<file path="src/rtl/coin_score_tracker.sv">
// coin_score_tracker
//   Credits the one-cycle touch pulses coming from the per-coin detectors.
//   Touches that arrive together are queued and credited one at a time, so
//   each coin counts exactly once. The block keeps the coin count, score and
//   lives, awards a 1-up every COINS_PER_LIFE coins, and raises a req/ack
//   sound request towards the audio block for every credit.
//
// Ports
//   clk        system clock
//   reset      asynchronous, active-high reset
//   touch      bit i = one-cycle touch pulse from coin i
//   life_lost  one-cycle pulse, removes a life (saturates at 0)
//   sfx_ack    audio block accepted the current sound request
//   coin_count coins collected, 0..COINS_PER_LIFE-1
//   score      binary score, saturates at SCORE_MAX
//   lives      lives remaining, 0..MAX_LIVES
//   one_up     one-cycle pulse when a life is awarded
//   sfx_req    sound request, held until sfx_ack
//   sfx_id     0 = coin sound, 1 = 1-up sound; stable while sfx_req is high
//   game_over  high whenever lives == 0
module coin_score_tracker #(
    parameter int unsigned NUM_COINS      = 8,
    parameter int unsigned COINS_PER_LIFE = 100,
    parameter int unsigned COIN_POINTS    = 200,
    parameter int unsigned SCORE_MAX      = 999999,
    parameter int unsigned START_LIVES    = 3,
    parameter int unsigned MAX_LIVES      = 99
) (
    input  logic                 clk,
    input  logic                 reset,
    input  logic [NUM_COINS-1:0] touch,
    input  logic                 life_lost,
    input  logic                 sfx_ack,
    output logic [6:0]           coin_count,
    output logic [19:0]          score,
    output logic [6:0]           lives,
    output logic                 one_up,
    output logic                 sfx_req,
    output logic                 sfx_id,
    output logic                 game_over
);

    typedef enum logic [1:0] {
        IDLE,
        CREDIT,
        SFX_WAIT
    } state_t;

    state_t               state;
    state_t               state_next;
    logic [NUM_COINS-1:0] pending;
    logic [NUM_COINS-1:0] grant;

    logic [20:0] score_sum;
    logic [19:0] score_sat;
    logic [7:0]  count_inc;
    logic        wrap;
    logic        award;
    logic [7:0]  lives_inc;
    logic [6:0]  lives_awarded;
    logic [6:0]  lives_next;

    // Next-state logic; grant is only issued from IDLE and picks the
    // lowest pending coin (two's-complement isolate of the lowest set bit).
    always_comb begin
        state_next = state;
        grant      = '0;
        case (state)
            IDLE: begin
                if (pending != '0) begin
                    grant      = pending & (~pending + NUM_COINS'(1));
                    state_next = CREDIT;
                end
            end
            CREDIT:   state_next = SFX_WAIT;
            SFX_WAIT: if (sfx_ack) state_next = IDLE;
            default:  state_next = IDLE;
        endcase
    end

    // Score is summed one bit wider than the port so the ceiling compare
    // sees the true overflow instead of a wrapped value.
    always_comb begin
        score_sum = {1'b0, score} + 21'(COIN_POINTS);
        score_sat = (score_sum > 21'(SCORE_MAX)) ? 20'(SCORE_MAX) : score_sum[19:0];
        count_inc = {1'b0, coin_count} + 8'd1;
        wrap      = (count_inc == 8'(COINS_PER_LIFE));
        award     = (state == CREDIT) && wrap;
    end

    // The award saturates first and life_lost is applied afterwards: an
    // unsaturated award plus a lost life nets to no change, while at
    // MAX_LIVES the pair nets to one life fewer.
    always_comb begin
        lives_inc     = {1'b0, lives} + 8'd1;
        lives_awarded = lives;
        if (award) begin
            lives_awarded = (lives_inc > 8'(MAX_LIVES)) ? 7'(MAX_LIVES) : lives_inc[6:0];
        end
        lives_next = lives_awarded;
        if (life_lost && (lives_awarded != '0)) begin
            lives_next = lives_awarded - 7'd1;
        end
    end

    always_ff @(posedge clk or posedge reset) begin
        if (reset) begin
            state <= IDLE;
        end else begin
            state <= state_next;
        end
    end

    always_ff @(posedge clk or posedge reset) begin
        if (reset) begin
            pending    <= '0;
            coin_count <= '0;
            score      <= '0;
            lives      <= 7'(START_LIVES);
            one_up     <= 1'b0;
            sfx_req    <= 1'b0;
            sfx_id     <= 1'b0;
        end else begin
            // A touch landing on the bit being granted re-arms it.
            pending <= (pending & ~grant) | touch;
            lives   <= lives_next;
            one_up  <= award;
            if (state == CREDIT) begin
                score      <= score_sat;
                coin_count <= wrap ? '0 : count_inc[6:0];
                sfx_id     <= wrap;
                sfx_req    <= 1'b1;
            end else if ((state == SFX_WAIT) && sfx_ack) begin
                sfx_req <= 1'b0;
            end
        end
    end

    assign game_over = (lives == '0);

endmodule
</file>
<file path="config.mk">
export PLATFORM = ihp-sg13g2
export DESIGN_NAME = coin_score_tracker
export DESIGN_NICKNAME = d
export VERILOG_FILES = /design/src/rtl/coin_score_tracker.sv
export SDC_FILE = /design/constraint.sdc
export NUM_CORES = 1
export LEC_CHECK = 0
export ABC_AREA = 1
export BUFFER_PORTS_ARGS = -buffer_cell sg13g2_buf_4
export CAP_MARGIN = 25
export CORE_ASPECT_RATIO = 1.4
export CORE_MARGIN = 20
export CORE_UTILIZATION = 59
export DETAILED_ROUTE_END_ITERATION = 10
export GPL_ROUTABILITY_DRIVEN = 0
export PLACE_DENSITY = 0.85
export SKIP_CTS_REPAIR_TIMING = 1
export SLEW_MARGIN = 10
export SYNTH_ARGS = -nofsm -noshare
export SYNTH_HDL_FRONTEND = slang
export SYNTH_SLANG_ARGS = --single-unit
</file>
<file path="constraint.sdc">
create_clock -name clk -period 2.95 [get_ports clk]
set_input_delay 0.295 -clock clk [delete_from_list [all_inputs] [get_ports clk]]
set_output_delay 0.295 -clock clk [all_outputs]
set_load 0.005 [all_outputs]
</file>
# Yosys cells after proc, flatten, opt, wreduce, memory -nomap -nowiden
# Cells that the tools add are included.
# totals
regBits	47
inputBits	12
# classes
n_addsub	5
n_lt_le_gt_ge	2
n_eq_ne	5
mux	12
bitwise	5
n_reduce_logical	9
# ops
cell	n
two-way mux 7 bit	4
adder 20 x 8 -> 21 bit (second input constant)	1
> comparator 21 x 20 -> 1 bit (second input constant)	1
two-way mux 20 bit	1
adder 7 x 1 -> 8 bit (second input constant)	2
bitwise AND 8 bit	2
two-way mux 8 bit	2
NOT 8 bit	2
adder 8 x 1 -> 8 bit (second input constant)	1
equality test 8 x 7 -> 1 bit (second input constant)	1
> comparator 8 x 7 -> 1 bit (second input constant)	1
OR 8 bit	1
nonzero test 8 bit	1
logical NOT 7 bit	1
nonzero test 7 bit	1
subtractor 7 x 1 -> 7 bit (second input constant)	1
case mux 2 bit (3 select lines)	1
two-way mux 2 bit	2
inequality test 2 bit (second input constant)	2
logical AND 1 bit	3
equality test 2 x 1 -> 1 bit (second input constant)	1
equality test 2 bit (second input constant)	1
logical NOT 2 bit	1
two-way mux 1 bit	2
other kinds (2)	2

# Logic depth before layout (Yosys ltp)
# Gate-level depths: netlist of the first run.
# logic_depth
depth_word	8
depth_mapped	15
depth_no_buf	15

# Worst setup path after synthesis of the first run
# No wires, ideal clock.
# synth_path
path_type	reg-to-reg
startpoint	reg lives[0]
endpoint	reg lives[5]
arrival_time_ns	1.255
setup_slack_ns	1.564
stages_incl_launch_ff	12
n_path_buf	0
period_less_slack_ns	1.386
path_cell_list	dfrbpq_1 > nor2_2 > nand4_1 > nand2_2 > nand3_1 > nand2_2 > nand3_1 > nand2_2 > nand2_2 > inv_2 > nand4_1 > xor2_1
# synth_between
elab_chain_cells	7
# synth_lines
element	line_no	rtl
start: declaration	36	output logic [6:0] lives,
start signal: assignment	119	lives <= 7'(START_LIVES);
start signal: assignment	126	lives <= lives_next;
adder 7 x 1 -> 8 bit	95	lives_inc = {1'b0, lives} + 8'd1;
> comparator 8 x 7 -> 1 bit	98	lives_awarded = (lives_inc > 8'(MAX_LIVES)) ? 7'(MAX_LIVES) : lives_inc[6:0];
two-way mux 7 bit	98	
two-way mux 7 bit *	97	if (award) begin
parallel branches: the longest is 2 deep, another holds subtractor 7 x 1 -> 7 bit	n/a	
two-way mux 7 bit *	101	if (life_lost && (lives_awarded != '0)) begin
named net lives_next[5]	61	logic [6:0] lives_next;
# Mark *: on every way through the listed nets, which the timed path passes.
# A chain may end at the register's enable or synchronous reset.

# Worst setup path in the final report of the first run
# layout_path
startpoint	reg state[0]
endpoint	reg lives[5]
# layout_between
elab_chain_cells	6
# layout_lines
element	line_no	rtl
start: declaration	49	state_t state;
start signal: assignment	110	state <= state_next;
equality test 2 x 1 -> 1 bit *	88	award = (state == CREDIT) && wrap;
logical AND 1 bit *	88	
two-way mux 7 bit *	97	
parallel branches: the longest is 2 deep, another holds subtractor 7 x 1 -> 7 bit	n/a	
two-way mux 7 bit *	101	
named net lives_next[5]	61	
# Marks and branches as above.

==> results of run 1 <==
cell usage in the layout, fill, tap and decap left out:
cell	netlist	routed
sg13g2_and2_1	2	2
sg13g2_nand2b_1	6	6
sg13g2_nand3_1	14	14
sg13g2_nand2_2	12	12
sg13g2_inv_2	2	2
sg13g2_a21o_1	9	9
sg13g2_xnor2_1	8	8
sg13g2_nor2b_1	2	2
sg13g2_nor4_2	1	1
sg13g2_nor3_2	1	1
sg13g2_nor2_1	27	27
sg13g2_and3_1	1	1
sg13g2_inv_1	40	43
sg13g2_nand4_1	6	6
sg13g2_a21oi_1	12	12
sg13g2_nand3b_1	1	1
sg13g2_nor2b_2	2	2
sg13g2_nor2_2	3	3
sg13g2_a22oi_1	1	1
sg13g2_xor2_1	3	3
sg13g2_dfrbpq_1	45	45
sg13g2_buf_4	1	58
sg13g2_o21ai_1	17	17
sg13g2_buf_1	4	9
sg13g2_nor4_1	1	1
sg13g2_nand2_1	36	36
sg13g2_nor3_1	8	8
kinds of logic (layout without fill, tap and decap cells):
group                     after synthesis  in the layout  share of synthesized area
xor gates and xnor gates               11             11                     0.0389
AOI/OAI and AO/OA                      39             39                     0.0946
DFF                                    45             45                      0.537
and+or+nand+nor                       123            123                      0.262
buffers and inverters                  47            112                     0.0672
worst register-to-register path, stage by stage, from the launching register on:
cell	delay (ps)
sg13g2_dfrbpq_1	190
sg13g2_inv_1	40
sg13g2_nor2_1	190
sg13g2_inv_1	160
sg13g2_nor2_1	130
sg13g2_nand2_2	140
sg13g2_nand2_1	80
sg13g2_nand2_2	80
sg13g2_nor3_2	120
sg13g2_nand4_1	210
sg13g2_xor2_1	150
power groups by stage:
stage,clock network [mW],registers [mW],logic (mW)
after CTS,0.254,1.18,0.664
after global routing,0.273,1.20,0.729
after floorplan,0,1.17,0.380
final,0.244,1.18,0.653
after detailed placement,0,1.19,0.658
after global placement,0,1.19,0.647
cell type report:
class                      instances  area [um^2]  area share
sequential                        45         2200       0.442
multi-input combinational        173         1620       0.326
timing repair buffer              58          777       0.156
inverter                          42          232      0.0466
clock inverter                     3         16.3     0.00328
clock buffer                       9          131      0.0262
sequential cells by signal (all words and copies together), names as in the netlist:
name,cells
score,18
pending,8
coin_count,7
lives,7
state,2
one_up,1
sfx_id,1
sfx_req,1
layer usage:
| layer | global-route usage | routed length (um) | part of all wire | vias to the layer above |
|---|---|---|---|---|
| Metal2 | 0.195 | 4150 | 0.58 | 767 |
| Metal5 | 0 | 0 | 0 | - |
| Metal1 | - | - | - | 1011 |
| Metal4 | 0 | 256 | 0.036 | 0 |
| Metal3 | 0.0918 | 2710 | 0.38 | 47 |
worst max path at each step:
| stage | startpoint | to | slack, ps |
|---|---|---|---|
| floorplan | lives[0]$_DFF_PP1_ | lives[5]$_DFF_PP0_ | 1560 |
| global placement | state[0]$_DFFE_PP0P_ | lives[5]$_DFF_PP0_ | 1410 |
| finish | state[0]$_DFFE_PP0P_ | lives[5]$_DFF_PP0_ | 1330 |
| detailed placement | state[0]$_DFFE_PP0P_ | lives[5]$_DFF_PP0_ | 1350 |
| global route | coin_count[0]$_DFFE_PP0P_ | lives[5]$_DFF_PP0_ | 1200 |
| CTS | state[0]$_DFFE_PP0P_ | lives[5]$_DFF_PP0_ | 1330 |
through the flow:
| stage | total power [mW] | area, um^2 | hold slack, ps | instances | worst slack [ps] |
|---|---|---|---|---|---|
| after CTS | 2.10 | 4980 | 209 | 330 | 1330 |
| after floorplan | 1.55 | 4100 | 276 | 265 | 1560 |
| final | 2.08 | 4980 | 217 | 330 | 1330 |
| after global routing | 2.20 | 4980 | 198 | 330 | 1200 |
| after detailed placement | 1.85 | 4840 | 295 | 318 | 1350 |
| after global placement | 1.83 | 4840 | 285 | 318 | 1410 |
==> reports/metrics.yaml, run 1 <==
worst_setup_path:
  critical_path_s_top_delay_family: "simple AND/OR/NAND/NOR gates"
  critical_path_required_ps: 3050
  timing.rr.start: "state[0]$_DFFE_PP0P_"
  critPathBufInv: 2
  worst-r2r-setup-slack_ps: 1330
  path_max_fanout: 7
  critical_path_class: "reg -> reg"
  endpoint_kind: "flop"
  worstReg2RegEnd: "lives[5]$_DFF_PP0_"
  timing.critical_path.slowest_stage_cell: "sg13g2_nand4_1"
  timing.reg2reg.worst_path_depth: 10
  crit_chain: "inv_1 -> nor2_1 -> inv_1 -> nor2_1 -> nand2_2 -> nand2_1 -> nand2_2 -> nor3_2 -> nand4_1 -> xor2_1"
  worst_path_largest_cell_delay_ps: 210
  worst_ep_arrival_time_ps: 1720
  start_kind: "flop"
  worstSetupPathDepth: 10
die:
  placementRows: 25
  taps: 0
  core_area_um2: 6620
  die_area_um2: 15300
  die_x_um: 110
  ios: 50
  initial_core_util: 0.620
  die_height_um: 139
synthesis:
  synth.ff_latch_count: 45
  synth_largest_type_area_fraction: 0.537
  netlist.top_cell.by_area: "sg13g2_dfrbpq_1"
  synth_seq_area_share: 0.537
  synth-warning-count: 1
  syn-num-nets: 277
  synthesis.area_per_instance_um2: 15.5
  post_synth_inst_count: 265
  synth_commonest_cells: "sg13g2_dfrbpq_1, sg13g2_inv_1, sg13g2_nand2_1"
  synth_cell_types: 27
  synth.most_common_cell: "sg13g2_dfrbpq_1"
  yosys_most_used_dff: "sg13g2_dfrbpq_1"
  yosys-top-cells-area: "sg13g2_dfrbpq_1, sg13g2_nand2_1, sg13g2_inv_1"
  post_synth_instance_area_um2: 4100
power:
  vdd.ir_drop.worst_uv: 6090
  p_clk_frac: 0.117
  p_sw_uw: 559
  comb_power_share: 0.314
  power.density_nw_per_um2: 417
  p_sw_frac: 0.269
  power.internal_mw: 1.52
  power.sequential.fraction: 0.568
  static-leakage-power_nw: 134
detailed_routing:
  viasPerCell: 5.53
  vias: 1825
  finalWirelength_mm: 7.12
  detailedRoute.firstPassIterationCount: 4
  average_routed_wire_per_standard_cell_um: 21.6
  dr.first_iter.drc_count: 62
  postRouteAntennaNets: 0
  drc_errors: 0
final_layout:
  drive_gt1_frac: 0.239
  antenna_cells_inserted: 0
  layout.nets: 341
  nFillCells: 302
  area_delta_synth_final_pct: 21.4
  postLayoutCoreUtil: 0.753
global_route:
  grtUsageTotal: 0.0684
  globalRouteOverflowTotal: 0
  antenna_found_initial: 0
  grt_first_pass_wirelength_mm: 11.4
  pin_count_of_the_biggest_net_entering_global_routing: 9
  grt_pass1_vias: 1846
place:
  numPortBuffers: 49
  dp_hpwl_mm: 5.67
clocking:
  tritoncts.num_buffers: 9
  clock_latency_ps: 230
  clk_pin_slew_worst_paths_ps: 40
  clock_sinks: 45
  tritoncts: "done"
  clock-root-buffer: "sg13g2_buf_4"
  h-tree-depth: 3
  cts_buffer_depth: 2
sta:
  max_freq_ghz: 0.617
  number_of_max_fanout_violations_in_the_final_report: 0
  layout_min_cycle_time_ps: 1620
  final-setup-viol-count: 0
  slew_at_the_pin_closest_to_its_max_slew_limit_ps: 243
  drv_slew: 0
  finalHoldViolations: 0
  rsz_0062_raised_after_global_routing: "false"
  timing.max_slew.rel_slack: 0.903
  fin_worst_skew_ps: 5.53
  tns_ps: 0
  post-route-period-util: 0.550
run:
  maxCapViolations: 0
hold_path:
  holdPathEnd: "pending[5]$_DFF_PP0_"
  min_path_cells: 3
  hold_class: "in -> reg"
  timing.hold.worst.start: "touch[5]"
outcome:
  run_status: "complete, no violations"
(Power assumes the default switching activity.)
==> run 2, diff against run 1 <==
--- a/config.mk
+++ b/config.mk
@@ -5,15 +5,15 @@
 export SDC_FILE = /design/constraint.sdc
 export NUM_CORES = 1
 export LEC_CHECK = 0
-export ABC_AREA = 1
+export ABC_AREA = 0
 export BUFFER_PORTS_ARGS = -buffer_cell sg13g2_buf_4
 export CAP_MARGIN = 25
 export CORE_ASPECT_RATIO = 1.4
 export CORE_MARGIN = 20
-export CORE_UTILIZATION = 59
+export CORE_UTILIZATION = 55
 export DETAILED_ROUTE_END_ITERATION = 10
 export GPL_ROUTABILITY_DRIVEN = 0
-export PLACE_DENSITY = 0.85
+export PLACE_DENSITY = 0.79
 export SKIP_CTS_REPAIR_TIMING = 1
 export SLEW_MARGIN = 10
 export SYNTH_ARGS = -nofsm -noshare
==> constraint.sdc (replaced) <==
create_clock -name clk -period 1.6 [get_ports clk]
set_input_delay 0.16 -clock clk [delete_from_list [all_inputs] [get_ports clk]]
set_output_delay 0.16 -clock clk [all_outputs]
set_load 0.005 [all_outputs]
==> reports/metrics.yaml, run 2 <==
final_layout:
  multi_input_area_um2: 1890
  largest_registers: "score x18, pending x8"
  nFillCells: 348
  drive_gt1_frac: 0.215
  area_delta_synth_final_pct: 22.1
  ff_latch_area_um2: 2200
  antenna_cells_inserted: 0
  layout.nets: 332
  largest-register: "score"
  most-common-layout-cells: "sg13g2_buf_4, sg13g2_dfrbpq_1, sg13g2_nor2_1"
  largest_register_ffs: 18
  postLayoutCoreUtil: 0.711
  leading_cell_type_in_the_layout_fill_and_taps_excluded: "sg13g2_buf_4"
  finalInstanceArea_um2: 5170
worst_setup_path:
  critical_path_required_ps: 1710
  worst_ep_arrival_time_ps: 1580
  path_max_fanout: 8
  critical_path_class: "reg -> reg"
  start_kind: "flop"
  endpoint_kind: "flop"
place:
  placement_stage_cell_area_um2: 5000
  dp_hpwl_mm: 6.08
  numPortBuffers: 49
detailed_routing:
  dr_wl_metal4_um: 222
  detailedRoute.firstPassIterationCount: 5
  drc_errors: 0
  dr.first_iter.drc_count: 100
  viasPerCell: 6.17
  postRouteAntennaNets: 0
  wl_metal2_mm: 4.43
  wire_length_on_metal3_mm: 3.10
  vias: 1980
  average_routed_wire_per_standard_cell_um: 24.2
  finalWirelength_mm: 7.76
synthesis:
  yosys-top-cells-area: "sg13g2_dfrbpq_1, sg13g2_xnor2_1, sg13g2_o21ai_1"
  synth_seq_area_share: 0.521
  synthesis.area_per_instance_um2: 17.0
  yosys_most_used_dff: "sg13g2_dfrbpq_1"
  netlist.top_cell.by_area: "sg13g2_dfrbpq_1"
  synth_commonest_cells: "sg13g2_dfrbpq_1, sg13g2_nor2_1, sg13g2_o21ai_1"
  post_synth_instance_area_um2: 4230
  post_synth_inst_count: 249
  synth.ff_latch_count: 45
  synth_largest_type_area_fraction: 0.521
  syn-num-nets: 261
  synth_cell_types: 35
  synth.most_common_cell: "sg13g2_dfrbpq_1"
  synth-warning-count: 1
global_route:
  grtUsageTotal: 0.0684
  grt_pass1_vias: 1897
  antenna_found_initial: 0
  globalRouteOverflowTotal: 0
  grt_first_pass_wirelength_mm: 12.0
  pin_count_of_the_biggest_net_entering_global_routing: 9
power:
  vdd.ir_drop.worst_uv: 6590
  static-leakage-power_nw: 162
  power.density_nw_per_um2: 729
sta:
  final-setup-viol-count: 0
  drv_slew: 0
  slew_at_the_pin_closest_to_its_max_slew_limit_ps: 341
  post-route-period-util: 0.922
  finalHoldViolations: 0
  number_of_max_fanout_violations_in_the_final_report: 0
  fin_worst_skew_ps: 5.45
  layout_min_cycle_time_ps: 1470
  rsz_0062_raised_after_global_routing: "false"
  max_freq_ghz: 0.678
  timing.max_slew.rel_slack: 0.864
  tns_ps: 0
die:
  placementRows: 26
  die_x_um: 114
  initial_core_util: 0.582
  die_area_um2: 16400
  core_area_um2: 7260
  die_height_um: 144
  ios: 50
  taps: 0
run:
  maxCapViolations: 0
clocking:
  clock_latency_ps: 230
  clock_sinks: 45
  clk_pin_slew_worst_paths_ps: 50
  h-tree-depth: 3
  clock-root-buffer: "sg13g2_buf_4"
  cts_buffer_depth: 2
  tritoncts.num_buffers: 9
  tritoncts: "done"
outcome:
  run_status: "complete, no violations"
hold_path:
  hold_class: "in -> reg"
[run 2: cell count changes after synthesis, moves of 4 or more]
cell / previous run / this run
sg13g2_xor2_1: 3 / 9
sg13g2_inv_1: 40 / 15
sg13g2_nand2_2: 12 / 1
sg13g2_xnor2_1: 8 / 13
sg13g2_nand2_1: 36 / 17
sg13g2_a221oi_1: 0 / 4
sg13g2_and2_1: 2 / 10
sg13g2_nor2_1: 27 / 20
[run 2: where the power goes]
group,internal [mW],switching [mW]
registers,1.94,0.272
logic,0.609,0.487
clock network,0.212,0.242
total,2.76,1.00
[run 2: worst max-delay path, stage by stage (launching register included)]
cell             delay, ps
sg13g2_dfrbpq_1        250
sg13g2_nand3b_1        220
sg13g2_nor3_2          190
sg13g2_buf_2           120
sg13g2_nand2_2          80
sg13g2_buf_1           160
sg13g2_nor4_1          170
sg13g2_a21oi_1          60
sg13g2_o21ai_1         100
[run 2: final cells by class]
class,instances,share of cell area
clock buffer,9,0.0253
inverter,16,0.0172
sequential,45,0.427
timing repair buffer,66,0.162
clock inverter,3,0.00316
multi-input combinational,182,0.366
[run 2: kinds of logic (layout without fill, tap and decap cells)]
kind of cell    count (synthesis)  after routing  synth area share
compound gates                 45             45             0.109
xor+xnor                       22             22            0.0755
buf+inv                        22             94            0.0322
flops                          45             45             0.521
mux                             1              1           0.00429
simple gates                  114            114             0.257
[run 2: per-layer routing]
layer	global-route usage	share of wire
Metal2	0.192	0.57
Metal3	0.0941	0.40
Metal4	0	0.029
Metal5	0	0.00077
[run 2: final timing paths]
| check | depth (start not counted) | slack [ps] | end | start |
|---|---|---|---|---|
| max in group asynchronous | 4 | 920 | score[13]$_DFFE_PP0P_ | reset |
| min | 3 | 80 | pending[5]$_DFF_PP0_ | touch[5] |
| min in group asynchronous | 2 | 200 | lives[1]$_DFF_PP1_ | reset |
| min reg2reg | 2 | 310 | pending[5]$_DFF_PP0_ | pending[5]$_DFF_PP0_ |
| max | 8 | 130 | lives[4]$_DFF_PP0_ | state[0]$_DFFE_PP0P_ |
| max reg2reg | 8 | 130 | lives[4]$_DFF_PP0_ | state[0]$_DFFE_PP0P_ |
[run 2: stage by stage]
step | cells | total power, mW | worst slack [ps] | hold slack (ps)
4_1_cts | 319 | 3.79 | 86.3 | 68.2
3_3_place_gp | 307 | 3.31 | 174 | 290
2_1_floorplan | 249 | 2.77 | 335 | 241
5_1_grt | 321 | 3.96 | 11.7 | 63.3
3_5_place_dp | 307 | 3.33 | 104 | 295
6_report | 321 | 3.77 | 125 | 81.1
==> run 3, diff against run 2 <==
--- a/config.mk
+++ b/config.mk
@@ -10,10 +10,11 @@
 export CAP_MARGIN = 25
 export CORE_ASPECT_RATIO = 1.4
 export CORE_MARGIN = 20
-export CORE_UTILIZATION = 55
+export CORE_UTILIZATION = 40
+export CTS_CLUSTER_SIZE = 4
 export DETAILED_ROUTE_END_ITERATION = 10
 export GPL_ROUTABILITY_DRIVEN = 0
-export PLACE_DENSITY = 0.79
+export PLACE_DENSITY = 0.6
 export SKIP_CTS_REPAIR_TIMING = 1
 export SLEW_MARGIN = 10
 export SYNTH_ARGS = -nofsm -noshare
==> reports/metrics.yaml, run 3 (synthesized netlist as in run 2, its figures left out) <==
global_route:
  grtUsageTotal: 0.0535
  grt_first_pass_wirelength_mm: 12.0
  grt_pass1_vias: 1843
  globalRouteOverflowTotal: 0
  antenna_found_initial: 0
  pin_count_of_the_biggest_net_entering_global_routing: 9
detailed_routing:
  dr.first_iter.drc_count: 78
  wl_metal2_mm: 4.59
  route.top_layer_used: "Metal4"
  dr_wl_metal4_um: 174
  drc_errors: 0
  finalWirelength_mm: 7.86
  average_routed_wire_per_standard_cell_um: 24.6
  postRouteAntennaNets: 0
  vias: 1935
  detailedRoute.firstPassIterationCount: 4
  viasPerCell: 6.05
  wire_length_on_metal3_mm: 3.10
worst_setup_path:
  timing.rr.start: "state[0]$_DFFE_PP0P_"
  endpoint_kind: "flop"
  critical_path_class: "reg -> reg"
  worst_ep_arrival_time_ps: 1520
  timing.reg2reg.worst_path_depth: 6
  worstReg2RegEnd: "score[17]$_DFFE_PP0P_"
  critical_path_required_ps: 1700
  path_max_fanout: 8
  start_kind: "flop"
  worst-r2r-setup-slack_ps: 180
clocking:
  tritoncts.num_buffers: 9
  cts_buffer_depth: 2
  tritoncts: "done"
  clock_latency_ps: 220
  h-tree-depth: 3
  clk_pin_slew_worst_paths_ps: 50
  clock_sinks: 45
  clock-root-buffer: "sg13g2_buf_4"
die:
  die_x_um: 127
  die_height_um: 162
  placementRows: 31
  initial_core_util: 0.418
  ios: 50
  taps: 0
  core_area_um2: 10100
  die_area_um2: 20500
power:
  static-leakage-power_nw: 333
  vdd.ir_drop.worst_uv: 7380
  power.density_nw_per_um2: 727
sta:
  finalHoldViolations: 0
  drv_slew: 0
  timing.max_slew.rel_slack: 0.862
  rsz_0062_raised_after_global_routing: "false"
  fin_worst_skew_ps: 3.83
  max_freq_ghz: 0.705
  layout_min_cycle_time_ps: 1420
  slew_at_the_pin_closest_to_its_max_slew_limit_ps: 346
  number_of_max_fanout_violations_in_the_final_report: 0
  final-setup-viol-count: 0
  post-route-period-util: 0.887
  whs_ps: 93.4
  tns_ps: 0
hold_path:
  hold_class: "in -> reg"
  timing.hold.worst.start: "touch[4]"
  min_path_cells: 2
  holdPathEnd: "pending[4]$_DFF_PP0_"
place:
  dp_hpwl_mm: 6.36
  numPortBuffers: 49
final_layout:
  antenna_cells_inserted: 0
  ff_latch_area_um2: 2200
  layout.nets: 331
  area_delta_synth_final_pct: 21.9
  most-common-layout-cells: "sg13g2_buf_4, sg13g2_dfrbpq_1, sg13g2_nor2_1"
  multi_input_area_um2: 1890
  nFillCells: 614
  largest-register: "score"
  drive_gt1_frac: 0.213
  leading_cell_type_in_the_layout_fill_and_taps_excluded: "sg13g2_buf_4"
  largest_registers: "score x18, pending x8"
  largest_register_ffs: 18
outcome:
  run_status: "complete, no violations"
run:
  maxCapViolations: 0
run 3: routing by layer:
metal	vias to the layer above	track usage
Metal5	-	0
Metal4	0	0
Metal3	31	0.0750
Metal2	859	0.148
Metal1	1045	-
run 3: worst max-delay path by stage:
stage                     slack, ps                  from               endpoint
after CTS                       170  state[0]$_DFFE_PP0P_  score[16]$_DFFE_PP0P_
after floorplan                 330  state[0]$_DFFE_PP0P_     lives[5]$_DFF_PP0_
final                           180  state[0]$_DFFE_PP0P_  score[17]$_DFFE_PP0P_
after global placement          240  state[0]$_DFFE_PP0P_     lives[5]$_DFF_PP0_
after detailed placement        190  state[0]$_DFFE_PP0P_  score[17]$_DFFE_PP0P_
after global routing             60  state[0]$_DFFE_PP0P_  score[16]$_DFFE_PP0P_
run 3: layout make-up:
type,instances,area share
sequential,45,0.428
multi-input combinational,182,0.366
timing repair buffer,65,0.160
clock buffer,9,0.0253
inverter,16,0.0172
clock inverter,3,0.00317
run 3: report_power, final:
part | internal (mW) | switching, mW
combinational | 0.611 | 0.485
sequential | 1.94 | 0.259
clock | 0.212 | 0.238
run 3: worst max-delay path: stages (launching register included):
cell and delay (ps):
sg13g2_dfrbpq_1 250, sg13g2_nor2b_2 200, sg13g2_o21ai_1 150, sg13g2_nor3_1 330, sg13g2_nand4_1 200, sg13g2_xor2_1 120, sg13g2_nand2_1 50
run 3: per-stage QoR:
stage                     std cells  power (mW)  area [um^2]  utilization  worst slack [ps]
after floorplan                 249        2.77         4230            -               335
after global placement          308        3.33         5010        0.495               242
after detailed placement        308        3.33         5010        0.495               188
after CTS                       320        3.79         5160        0.509               167
after global routing            320        3.95         5160        0.509              62.7
final                           320        3.75         5160        0.509               181
